## src/rtl/spi_byte_tx_if.sv

```systemverilog
// Sequencer-to-transmitter bundle: frame start, byte bus, done/busy status and the SPI pins.
// master is the sequencer/board side, slave is the transmitter.
interface spi_byte_tx_if;
   logic       spi_start_flag;
   logic [7:0] data_send;
   logic       send8b_done;
   logic       busy;
   logic       spi_cs_n;
   logic       spi_sclk;
   logic       spi_mosi;

   modport master (
      output spi_start_flag, data_send,
      input  send8b_done, busy, spi_cs_n, spi_sclk, spi_mosi
   );

   modport slave (
      input  spi_start_flag, data_send,
      output send8b_done, busy, spi_cs_n, spi_sclk, spi_mosi
   );
endinterface

```

## src/rtl/spi_byte_tx.sv

```systemverilog
// SPI mode-0 master that sends BYTES_PER_FRAME bytes MSB-first per start pulse under one
// chip-select, pulsing send8b_done after each byte so the sequencer can present the next one.
module spi_byte_tx #(
   parameter int CLK_DIV         = 4,
   parameter int BYTES_PER_FRAME = 8,
   parameter int LOAD_DLY        = 4,
   parameter int DONE_HOLD       = 2,
   parameter int CS_HOLD         = 2
) (
   input logic          sys_clk,
   input logic          rst,
   spi_byte_tx_if.slave bus
);

   localparam int HC_W    = (CLK_DIV > 1) ? $clog2(CLK_DIV) : 1;
   localparam int BC_W    = $clog2(BYTES_PER_FRAME + 1);
   localparam int DLY_MAX = (LOAD_DLY > DONE_HOLD) ?
                            ((LOAD_DLY > CS_HOLD) ? LOAD_DLY : CS_HOLD) :
                            ((DONE_HOLD > CS_HOLD) ? DONE_HOLD : CS_HOLD);
   localparam int DC_W    = (DLY_MAX > 1) ? $clog2(DLY_MAX) : 1;

   localparam logic [HC_W-1:0] HC_LAST   = HC_W'(CLK_DIV - 1);
   localparam logic [BC_W-1:0] BC_LAST   = BC_W'(BYTES_PER_FRAME);
   localparam logic [DC_W-1:0] LOAD_LAST = DC_W'((LOAD_DLY  > 0) ? LOAD_DLY  - 1 : 0);
   localparam logic [DC_W-1:0] DONE_LAST = DC_W'((DONE_HOLD > 0) ? DONE_HOLD - 1 : 0);
   localparam logic [DC_W-1:0] HOLD_LAST = DC_W'((CS_HOLD   > 0) ? CS_HOLD   - 1 : 0);

   typedef enum logic [2:0] {
      IDLE,
      SETUP,
      LOAD,
      SHIFT,
      DONE,
      GAP,
      HOLD
   } state_t;

   state_t          state;
   logic [7:0]      shreg;
   logic [HC_W-1:0] hcnt;
   logic [3:0]      tog_cnt;
   logic [BC_W-1:0] byte_cnt;
   logic [DC_W-1:0] dly_cnt;
   logic            done;
   logic            active;
   logic            cs_n;
   logic            sclk;

   // MOSI is the shift register MSB: it changes only on LOAD and falling SCLK edges.
   assign bus.spi_mosi    = shreg[7];
   assign bus.spi_sclk    = sclk;
   assign bus.spi_cs_n    = cs_n;
   assign bus.busy        = active;
   assign bus.send8b_done = done;

   always_ff @(posedge sys_clk) begin
      if (rst) begin
         state    <= IDLE;
         shreg    <= '0;
         hcnt     <= '0;
         tog_cnt  <= '0;
         byte_cnt <= '0;
         dly_cnt  <= '0;
         done     <= 1'b0;
         active   <= 1'b0;
         cs_n     <= 1'b1;
         sclk     <= 1'b0;
      end else begin
         case (state)
            IDLE: begin
               if (bus.spi_start_flag) begin
                  state    <= SETUP;
                  cs_n     <= 1'b0;
                  active   <= 1'b1;
                  byte_cnt <= '0;
                  dly_cnt  <= '0;
               end
            end

            SETUP, GAP: begin
               if (dly_cnt == LOAD_LAST) begin
                  state   <= LOAD;
                  dly_cnt <= '0;
               end else begin
                  dly_cnt <= dly_cnt + 1'b1;
               end
            end

            LOAD: begin
               shreg   <= bus.data_send;
               hcnt    <= '0;
               tog_cnt <= '0;
               state   <= SHIFT;
            end

            SHIFT: begin
               if (hcnt == HC_LAST) begin
                  hcnt    <= '0;
                  sclk    <= ~sclk;
                  tog_cnt <= tog_cnt + 1'b1;
                  // 16th toggle is the 8th falling edge: byte finished, no further shift.
                  if (tog_cnt == 4'd15) begin
                     state    <= DONE;
                     done     <= 1'b1;
                     byte_cnt <= byte_cnt + 1'b1;
                     dly_cnt  <= '0;
                  end else if (sclk) begin
                     shreg <= {shreg[6:0], 1'b0};
                  end
               end else begin
                  hcnt <= hcnt + 1'b1;
               end
            end

            DONE: begin
               if (dly_cnt == DONE_LAST) begin
                  done    <= 1'b0;
                  dly_cnt <= '0;
                  state   <= (byte_cnt == BC_LAST) ? HOLD : GAP;
               end else begin
                  dly_cnt <= dly_cnt + 1'b1;
               end
            end

            HOLD: begin
               if (dly_cnt == HOLD_LAST) begin
                  state   <= IDLE;
                  cs_n    <= 1'b1;
                  active  <= 1'b0;
                  shreg   <= '0;
                  dly_cnt <= '0;
               end else begin
                  dly_cnt <= dly_cnt + 1'b1;
               end
            end

            default: state <= IDLE;
         endcase
      end
   end

endmodule
```

## src/flat_wrapper.sv

```systemverilog
// flat-port wrapper written by rule: the top's interface ports become plain ports
module spi_byte_tx_flat 
#(
   parameter int CLK_DIV         = 4,
   parameter int BYTES_PER_FRAME = 8,
   parameter int LOAD_DLY        = 4,
   parameter int DONE_HOLD       = 2,
   parameter int CS_HOLD         = 2
)
  (sys_clk, rst, bus_spi_start_flag, bus_data_send, bus_send8b_done, bus_busy, bus_spi_cs_n, bus_spi_sclk, bus_spi_mosi);
  spi_byte_tx_if bus_i ();
  input logic sys_clk;
  input logic rst;
  input wire logic [$bits(bus_i.spi_start_flag)-1:0] bus_spi_start_flag;
  input wire logic [$bits(bus_i.data_send)-1:0] bus_data_send;
  output wire logic [$bits(bus_i.send8b_done)-1:0] bus_send8b_done;
  output wire logic [$bits(bus_i.busy)-1:0] bus_busy;
  output wire logic [$bits(bus_i.spi_cs_n)-1:0] bus_spi_cs_n;
  output wire logic [$bits(bus_i.spi_sclk)-1:0] bus_spi_sclk;
  output wire logic [$bits(bus_i.spi_mosi)-1:0] bus_spi_mosi;
  assign bus_i.spi_start_flag = bus_spi_start_flag;
  assign bus_i.data_send = bus_data_send;
  assign bus_send8b_done = bus_i.send8b_done;
  assign bus_busy = bus_i.busy;
  assign bus_spi_cs_n = bus_i.spi_cs_n;
  assign bus_spi_sclk = bus_i.spi_sclk;
  assign bus_spi_mosi = bus_i.spi_mosi;
  spi_byte_tx #(.CLK_DIV(CLK_DIV), .BYTES_PER_FRAME(BYTES_PER_FRAME), .LOAD_DLY(LOAD_DLY), .DONE_HOLD(DONE_HOLD), .CS_HOLD(CS_HOLD)) u_core (.sys_clk(sys_clk), .rst(rst), .bus(bus_i));
endmodule
```

## config.mk

```make
export PLATFORM = ihp-sg13g2
export DESIGN_NAME = spi_byte_tx_flat
export DESIGN_NICKNAME = d
export VERILOG_FILES = /design/src/rtl/spi_byte_tx_if.sv /design/src/rtl/spi_byte_tx.sv /design/src/flat_wrapper.sv
export SDC_FILE = /design/constraint.sdc
export NUM_CORES = 1
export LEC_CHECK = 0
export BUFFER_PORTS_ARGS = -buffer_cell sg13g2_buf_2
export CAP_MARGIN = 30
export CORE_ASPECT_RATIO = 0.7
export CORE_UTILIZATION = 40
export DETAILED_ROUTE_END_ITERATION = 8
export HOLD_SLACK_MARGIN = 0.02
export MAX_ROUTING_LAYER = Metal4
export RECOVER_POWER = 100
export SLEW_MARGIN = 20
export SYNTH_ARGS = -nofsm -noshare
export SYNTH_HDL_FRONTEND = slang
export SYNTH_SLANG_ARGS = --single-unit
```

## constraint.sdc

```tcl
create_clock -name sys_clk -period 1.48 [get_ports sys_clk]
set_input_delay 0.296 -clock sys_clk [delete_from_list [all_inputs] [get_ports sys_clk]]
set_output_delay 0.296 -clock sys_clk [all_outputs]
set_load 0.1 [all_outputs]
```

==> results.ini, run 1 <==
[grt]
grt_pass1_wl_mm = 10.10
grt_busiest_layer = Metal2
use_metal4_pct = 0
grtUsagemetal3_pct = 10.83
overflow = 0
metal2_usage_pct = 11.39
grt_max_degree = 9
antenna_found_initial = 0
grt_pass1_vias = 1774
grt_usage_pct = 7.681

[die]
ios = 16
die_width_um = 142.9
row_count = 19
start_util_pct = 42.25
core-area_um2 = 7722
nWellTaps = 0
die_height_um = 110.6
die_area_um2 = 15800

[final_layout]
area_growth_pct = 11.01
nFillCells = 504
n_antenna_cell = 0
drive_gt1_share_pct = 6.691
final_nets = 281

[sta]
fin_tns_setup_ps = 0
relSlewSlack_pct = 83.18
fin_crit_sh_pct = 84.85
slew_viol_final = 0
fmax_mhz = 796.3
drv_fanout = 0
setup_viol = 0
hold_slack_ps = 306.9
rsz0062_at_grt = false
clock_skew_ps = 9.186
hold_viol_final = 0
post-route-min-period_ps = 1256
worst_slack_ps = 224.2
worstMarginPinSlew_ps = 421.7

[clock_network]
clock-root-buffer = buf_4
h-tree-depth = 2
clk_latency_ps = 200
hold_buffers = 0
cts_inserted_buffers = 5
clock_sink_count = 27
clkTransAtPathRegs_ps = 60
clockBufferDepth = 2
cts_tree = built

[route]
wl_mm = 6.025
drt_pass1_iterations = 4
post_drt_wl_per_cell_um = 22.40
post_drt_via_cell_ratio = 5.911
drtIter0Drc = 95
num_vias = 1590
drc = 0
drtAntennaViolNets = 0

[power_and_ir_drop]
irDropWorstVdd_mv = 5.954
clockPowerShare_pct = 20.5
power_frac_comb_pct = 7.7
swShare_pct = 16.81
internal_power_mw = 1.153
power_density_nw_per_um2 = 382.9
switching_power_mw = 0.2331
seqPwrFrac_pct = 71.9
power_leakage_nw = 261.5

[synth]
netlist_area_um2 = 3262
ys_types = 29
synthCells = 223
synth_seq_cells = 27
ys_seq_area_share_pct = 40.55
ys.warnings.count = 1
synth_area_per_cell_um2 = 14.63
synthFlopType = dfrbpq_1

[min_path]
hp-class = register to register

[run]
maxCapViolCount = 0

[worst_setup_path]
crit_path_end_kind = register
criticalPathCategory = register to register
cp.arrival_ps = 1340
required_ps = 1560
cp-start-kind = register
worstPathMaxFanout = 8

[placed_design]
gp_congestion = 0.5626
dp_hpwl_mm = 4.651
dpl_worst_slack_ps = 156.5
io_buffers = 15

[status]
status = complete, no violations

==> state kept, by name, indices dropped and copies added, names as in the netlist <==
| name | flops |
|---|---|
| u_core.bus.busy | 1 |
| u_core.bus.send8b_done | 1 |
| u_core.bus.spi_cs_n | 1 |
| u_core.bus.spi_sclk | 1 |
| u_core.byte_cnt | 4 |
| u_core.dly_cnt | 2 |
| u_core.hcnt | 2 |
| u_core.shreg | 8 |
| u_core.state | 3 |
| u_core.tog_cnt | 4 |
==> worst max-delay path, stage by stage (launching register included) <==
cell,delay (ps)
dfrbpq_1,240
nor2b_2,200
nand4_1,150
a221oi_1,170
buf_2,190
mux2_1,190
==> timing repair <==
action | in CTS | in global routing
setup buffers | 0 | 0
resized for setup | 0 | 1
endpoints found under the setup margin | 0 | 8
==> per-stage QoR <==
| step | std cells | area [um2] | power, mW | util [%] |
|---|---|---|---|---|
| 6_report | 269 | 3622 | 1.387 | 46.90 |
| 5_1_grt | 269 | 3622 | 1.436 | 46.90 |
| 4_1_cts | 269 | 3629 | 1.399 | 46.99 |
| 3_5_place_dp | 263 | 3551 | 1.116 | 45.98 |
| 3_3_place_gp | 263 | 3551 | 1.117 | 45.98 |
| 2_1_floorplan | 249 | 3451 | 1.085 | - |
==> power groups by stage <==
stage          clock network (mW)  registers, mW  logic [mW]
4_1_cts                     0.298          0.996       0.106
3_5_place_dp                    0           1.01       0.105
2_1_floorplan                   0           1.02      0.0622
3_3_place_gp                    0           1.01       0.106
6_report                    0.284          0.997       0.106
5_1_grt                     0.321          0.996       0.119
==> cell usage after synthesis, types with 7 or more instances <==
cell type	instances	area, um2
nand2_1	7	50.80
nor2b_1	24	217.7
a21oi_1	26	235.9
o21ai_1	26	235.9
nand3_1	8	72.58
buf_1	13	94.35
inv_1	8	43.55
nand2b_1	7	63.50
nand4_1	7	76.20
dfrbpq_1	27	1323
a22oi_1	8	86.79
mux2_1	11	199.6
nor2_1	10	72.58
==> cells in the final DEF (no fill, tap or decap), drive strengths merged <==
cell    count
nand3b      3
nor2       10
dfrbpq     27
nor2b      25
nand4       7
nand2       7
a21o        2
nand2b      7
tiehi      27
and2        5
and3        3
a21oi      26
o21ai      26
inv         9
nor3        2
mux2       11
xor2        2
a221oi      5
buf        38
or4         1
or2         5
nor4        1
nand3       8
and4        4
a22oi       8
==> final timing paths <==
path	start	end	cells past startpoint	slack, ps
worst max-delay path	u_core.state[1]	u_core.shreg[0]	5	220
worst min register to register	u_core.bus.send8b_done	u_core.bus.send8b_done	2	310
worst min-delay path	u_core.bus.send8b_done	u_core.bus.send8b_done	2	310
worst max register to register	u_core.state[1]	u_core.shreg[0]	5	220
==> cells by family after synthesis <==
group                  Yosys count  share of synthesized area [%]
buffers and inverters           27                          6.508
other                            1                         0.2225
flip-flops                      27                          40.55
multiplexers                    11                          6.118
AO/OA/AOI/OAI                   67                          20.13
AND/OR/NAND/NOR                 88                          25.59
XOR/XNOR                         2                         0.8900
==> area by class of cell <==
type,instances,area (um2),area share (%)
clock buffer,5,72.58,2.004
clock inverter,1,5.443,0.1503
inverter,8,43.55,1.202
multi-input combinational,168,1720,47.50
sequential,27,1323,36.52
tie,27,196.0,5.411
timing repair buffer,33,261.3,7.214
==> metal layers <==
metal | vias up | wire [um]
Metal2 | 708 | 2890
Metal1 | 872 | -
Metal4 | 0 | 22
Metal3 | 10 | 3112
Metal5 | - | 0
Note: power is estimated with default switching activity, not from simulation.
==> run 2, diff against run 1 <==
- clock period: 1.48 -> 1.1 ns (I/O delays scaled with it)
==> results.ini, run 2 (synthesis results as in run 1) <==
[status]
status = complete, no violations

[grt]
antenna_found_initial = 0
grt_pass1_wl_mm = 10.66
overflow = 0
grt_max_degree = 9
grt_usage_pct = 8.211
grt_pass1_vias = 1791

[placed_design]
placed_cells = 285
io_buffers = 15
gp_congestion = 0.5652
dpl_worst_slack_ps = -36.93
dp_hpwl_mm = 5.111

[route]
drtAntennaViolNets = 0
post_drt_via_cell_ratio = 5.858
drc = 0
drtIter0Drc = 127
post_drt_wl_per_cell_um = 22.12
wl_mm = 6.548
num_vias = 1734
drt_pass1_iterations = 4

[min_path]
whs_endpoint = u_core.bus.busy
hp-class = primary input to register
hp-start = bus_spi_start_flag
holdPathStages = 3

[sta]
worst_slack_ps = 17.90
hold_slack_ps = 278.3
setup_viol = 0
clock_skew_ps = 5.636
slew_viol_final = 0
rsz0062_at_grt = true
relSlewSlack_pct = 83.22
fmax_mhz = 924.1
post-route-min-period_ps = 1082
drv_fanout = 0
fin_crit_sh_pct = 98.37
worstMarginPinSlew_ps = 420.7
hold_viol_final = 0

[power_and_ir_drop]
switching_power_mw = 0.3232
internal_power_mw = 1.579
swShare_pct = 16.99
power_frac_comb_pct = 7.9
irDropWorstVdd_mv = 5.479
clockPowerShare_pct = 21.5
power_leakage_nw = 248.7
power_density_nw_per_um2 = 485.3
seqPwrFrac_pct = 70.6

[worst_setup_path]
worst_path_most_repeated_cell = buf_1
criticalPathCategory = register to register
r2r_slack_ps = 20
slowest_stage = dfrbpq_2
r2r_end = u_core.byte_cnt[3]
worstRegToRegCells = 6
required_ps = 1180
worstPathMaxFanout = 8
crit_path_end_kind = register
cp.arrival_ps = 1160
slowest_delay_ps = 240
cp-start-kind = register
critical_path.top_delay_family = buffers and inverters
critPathBufInv = 2
r2r_start = u_core.state[0]
crit_chain = buf_1 -> nand3b_1 -> buf_1 -> or2_1 -> mux2_1 -> a21oi_1

[final_layout]
drive_gt1_share_pct = 13.18
largest_reg_flops = 8
multi_input_area_um2 = 1740
area_growth_pct = 20.13
regMostFlops = u_core.shreg
fin_cells = 296
top_regs = u_core.shreg x8, u_core.byte_cnt x4, u_core.tog_cnt x4
final_nets = 306
n_antenna_cell = 0
nFillCells = 471
final_common_cell = buf_1
final_cell_mix = 40 x buf_1, 27 x tiehi, 26 x o21ai_1, 25 x a21oi_1, 24 x nor2b_1
utilization_pct = 50.75
final-seq-area_um2 = 1335

[clock_network]
clk_latency_ps = 200
cts_tree = built
clock-root-buffer = buf_4
hold_buffers = 0
clkTransAtPathRegs_ps = 50
h-tree-depth = 2
clockBufferDepth = 2
clock_sink_count = 27
cts_inserted_buffers = 5

[die]
start_util_pct = 42.25
die_width_um = 142.9
die_area_um2 = 15800
core-area_um2 = 7722
ios = 16
row_count = 19
nWellTaps = 0
die_height_um = 110.6

[run]
maxCapViolCount = 0

run 2: metal layers:
metal | track usage, % | routed length (um) | vias up
Metal5 | - | 0 | -
Metal2 | 12.92 | 3127 | 778
Metal3 | 10.99 | 3288 | 28
Metal1 | - | - | 928
Metal4 | 0 | 131 | 0
run 2: power groups by stage:
stage               Sequential (mW)  Combinational (mW)  Clock (mW)
floorplan                      1.38              0.0836           0
global placement               1.36               0.145           0
detailed placement             1.36               0.147           0
CTS                            1.34               0.148       0.423
global route                   1.34               0.167       0.459
finish                         1.34               0.151       0.408
run 2: timing repair:
item                       4_1_cts  5_1_grt
resized for setup                9       14
cloned                           0        0
setup endpoints to repair       14       21
setup buffers                    1        2
pin swaps                        1        9
run 2: worst min-delay path, cell delays in order:
cell     delay [ps]
buf_2           100
nand3_1          70
a21oi_1          60
run 2: cell type report:
type                       instances  area share [%]
clock inverter                     1          0.1389
multi-input combinational        168           44.40
tie                               27           5.000
inverter                           8           1.250
clock buffer                       7           2.222
timing repair buffer              58           12.92
sequential                        27           34.07
run 2: worst max path at each step:
stage                 startpoint                 end  slack [ps]  depth (start not counted)
2_1_floorplan    u_core.state[1]     u_core.shreg[7]           3                          6
3_3_place_gp     u_core.state[2]     u_core.shreg[7]         -10                          6
3_5_place_dp     u_core.state[0]  u_core.byte_cnt[0]         -40                          6
4_1_cts        u_core.tog_cnt[2]     u_core.shreg[5]           8                          5
5_1_grt        u_core.tog_cnt[2]     u_core.shreg[5]         -50                          5
6_report         u_core.state[0]  u_core.byte_cnt[3]          20                          6
run 2: per-stage QoR:
step	instance area (um2)	TNS, ps	power (mW)
after global placement	3725	-58.94	1.505
after floorplan	3453	0	1.460
final	3919	0	1.902
after detailed placement	3725	-199.1	1.508
after global routing	3919	-445.6	1.968
after CTS	3868	0	1.912
==> run 3, diff against run 2 <==
- CORE_UTILIZATION: 40 -> 54
- PLACE_DENSITY: not set -> 0.77
==> results.ini, run 3 (synthesis results as in run 1) <==
[die]
die_area_um2 = 12790
core-area_um2 = 5603
row_count = 16
die_height_um = 100.0
ios = 16
start_util_pct = 58.23
nWellTaps = 0
die_width_um = 127.9

[clock_network]
clkTransAtPathRegs_ps = 50
cts_tree = built
hold_buffers = 0
post-cts-setup-buffer-count = 0
clockBufferDepth = 2
clk_latency_ps = 200
h-tree-depth = 2
cts_inserted_buffers = 5
clock-root-buffer = buf_4
clock_sink_count = 27

[grt]
antenna_found_initial = 0
grt_pass1_wl_mm = 10.64
overflow = 0
grt_usage_pct = 10.35
grt_max_degree = 9
grt_pass1_vias = 1829

[worst_setup_path]
cp-start-kind = register
required_ps = 1170
crit_path_end_kind = register
worstPathMaxFanout = 8
critical_path.top_delay_family = simple AND/OR/NAND/NOR gates
cp.arrival_ps = 1190
slowest_stage = dfrbpq_2
criticalPathCategory = register to register
crit_chain = buf_1 -> nand3b_1 -> buf_4 -> nor3_1 -> o21ai_1 -> a21oi_1
slowest_delay_ps = 240
critPathBufInv = 2

[sta]
drv_fanout = 0
rsz0062_at_grt = true
worstMarginPinSlew_ps = 420.5
fin_crit_sh_pct = 101.0
post-route-min-period_ps = 1111
setup_viol = 1
clock_skew_ps = 7.051
fmax_mhz = 899.9
relSlewSlack_pct = 83.23
worst_slack_ps = -11.27
hold_viol_final = 0
slew_viol_final = 0

[route]
wl_mm = 6.545
drtAntennaViolNets = 0
num_vias = 1765
post_drt_wl_per_cell_um = 22.11
drc = 0
post_drt_via_cell_ratio = 5.963
drtIter0Drc = 119
drt_pass1_iterations = 4

[final_layout]
final_cell_mix = 41 x buf_1, 27 x tiehi, 26 x o21ai_1, 25 x a21oi_1, 24 x nor2b_1
regMostFlops = u_core.shreg
final_common_cell = buf_1
nFillCells = 289
utilization_pct = 69.20
largest_reg_flops = 8
area_growth_pct = 18.85
final_nets = 306
drive_gt1_share_pct = 11.49
n_antenna_cell = 0
top_regs = u_core.shreg x8, u_core.byte_cnt x4, u_core.tog_cnt x4

[power_and_ir_drop]
swShare_pct = 17.06
clockPowerShare_pct = 21.5
power_density_nw_per_um2 = 491.2
power_leakage_nw = 123.2
seqPwrFrac_pct = 70.5
power_frac_comb_pct = 8.0
internal_power_mw = 1.580
switching_power_mw = 0.3248
irDropWorstVdd_mv = 5.267

[status]
violations = setup timing
status = finished, violations left

[placed_design]
dp_hpwl_mm = 5.176
io_buffers = 15
gp_congestion = 0.5859
dpl_worst_slack_ps = -9.587

[run]
maxCapViolCount = 0

[min_path]
hp-class = primary input to register

run 3: changes by cell type in the layout (fill, tap and decap cells not counted), moves of 2 or more:
cell / delta
dfrbpq_1: +2
buf_4: +3
dfrbpq_2: -2
buf_8: -3
run 3: timing repair:
action / in CTS / in global routing
pin swaps: 0 / 2
resized for setup: 2 / 12
endpoints found under the setup margin: 5 / 24
run 3: worst reg2reg max path, stage by stage, from the launching register on:
cell      delay [ps]
dfrbpq_2         240
buf_1            110
nand3b_1         130
buf_4            130
nor3_1           190
o21ai_1          100
a21oi_1           80
run 3: layout make-up:
class                           instances  area [um2]  share of cell area (%)
Clock inverter                          1       5.443                  0.1404
Clock buffer                            7       87.09                   2.246
Sequential cell                        27        1332                   34.35
Multi-Input combinational cell        168        1736                   44.78
Inverter                                8       43.55                   1.123
Tie cell                               27       196.0                   5.054
Timing Repair Buffer                   58       477.2                   12.31
run 3: path summary, 6_finish.rpt:
path,startpoint,endpoint,slack (ps),depth (start not counted)
hold reg to reg,u_core.byte_cnt[2],u_core.byte_cnt[2],320,1
hold / removal,bus_spi_start_flag,u_core.bus.busy,290,3
setup reg to reg,u_core.state[0],u_core.byte_cnt[0],-10,6
setup / recovery,u_core.state[0],u_core.byte_cnt[0],-10,6
run 3: power by group through the flow:
stage	clock network [mW]	logic (mW)	registers (mW)
2_1_floorplan	0	0.0836	1.38
6_report	0.409	0.152	1.34
3_3_place_gp	0	0.146	1.36
5_1_grt	0.450	0.167	1.34
4_1_cts	0.419	0.148	1.34
3_5_place_dp	0	0.148	1.36
run 3: stage by stage:
step	hold slack, ps	setup TNS (ps)	area, um2	power, mW	std cells
3_5_place_dp	299.9	-9.587	3754	1.509	288
4_1_cts	269.5	0	3850	1.909	296
2_1_floorplan	272.0	0	3453	1.460	249
6_report	287.5	-11.27	3877	1.904	296
3_3_place_gp	289.3	0	3754	1.507	288
5_1_grt	278.3	-343.9	3877	1.960	296
run 3: routing by layer:
metal | track usage [%] | vias to the layer above | share of wire [%] | wire length [um]
Metal1 | - | 925 | - | -
Metal3 | 13.31 | 53 | 49 | 3218
Metal2 | 16.71 | 787 | 48 | 3114
Metal4 | 0 | 0 | 3.2 | 212
Metal5 | - | - | 0 | 0
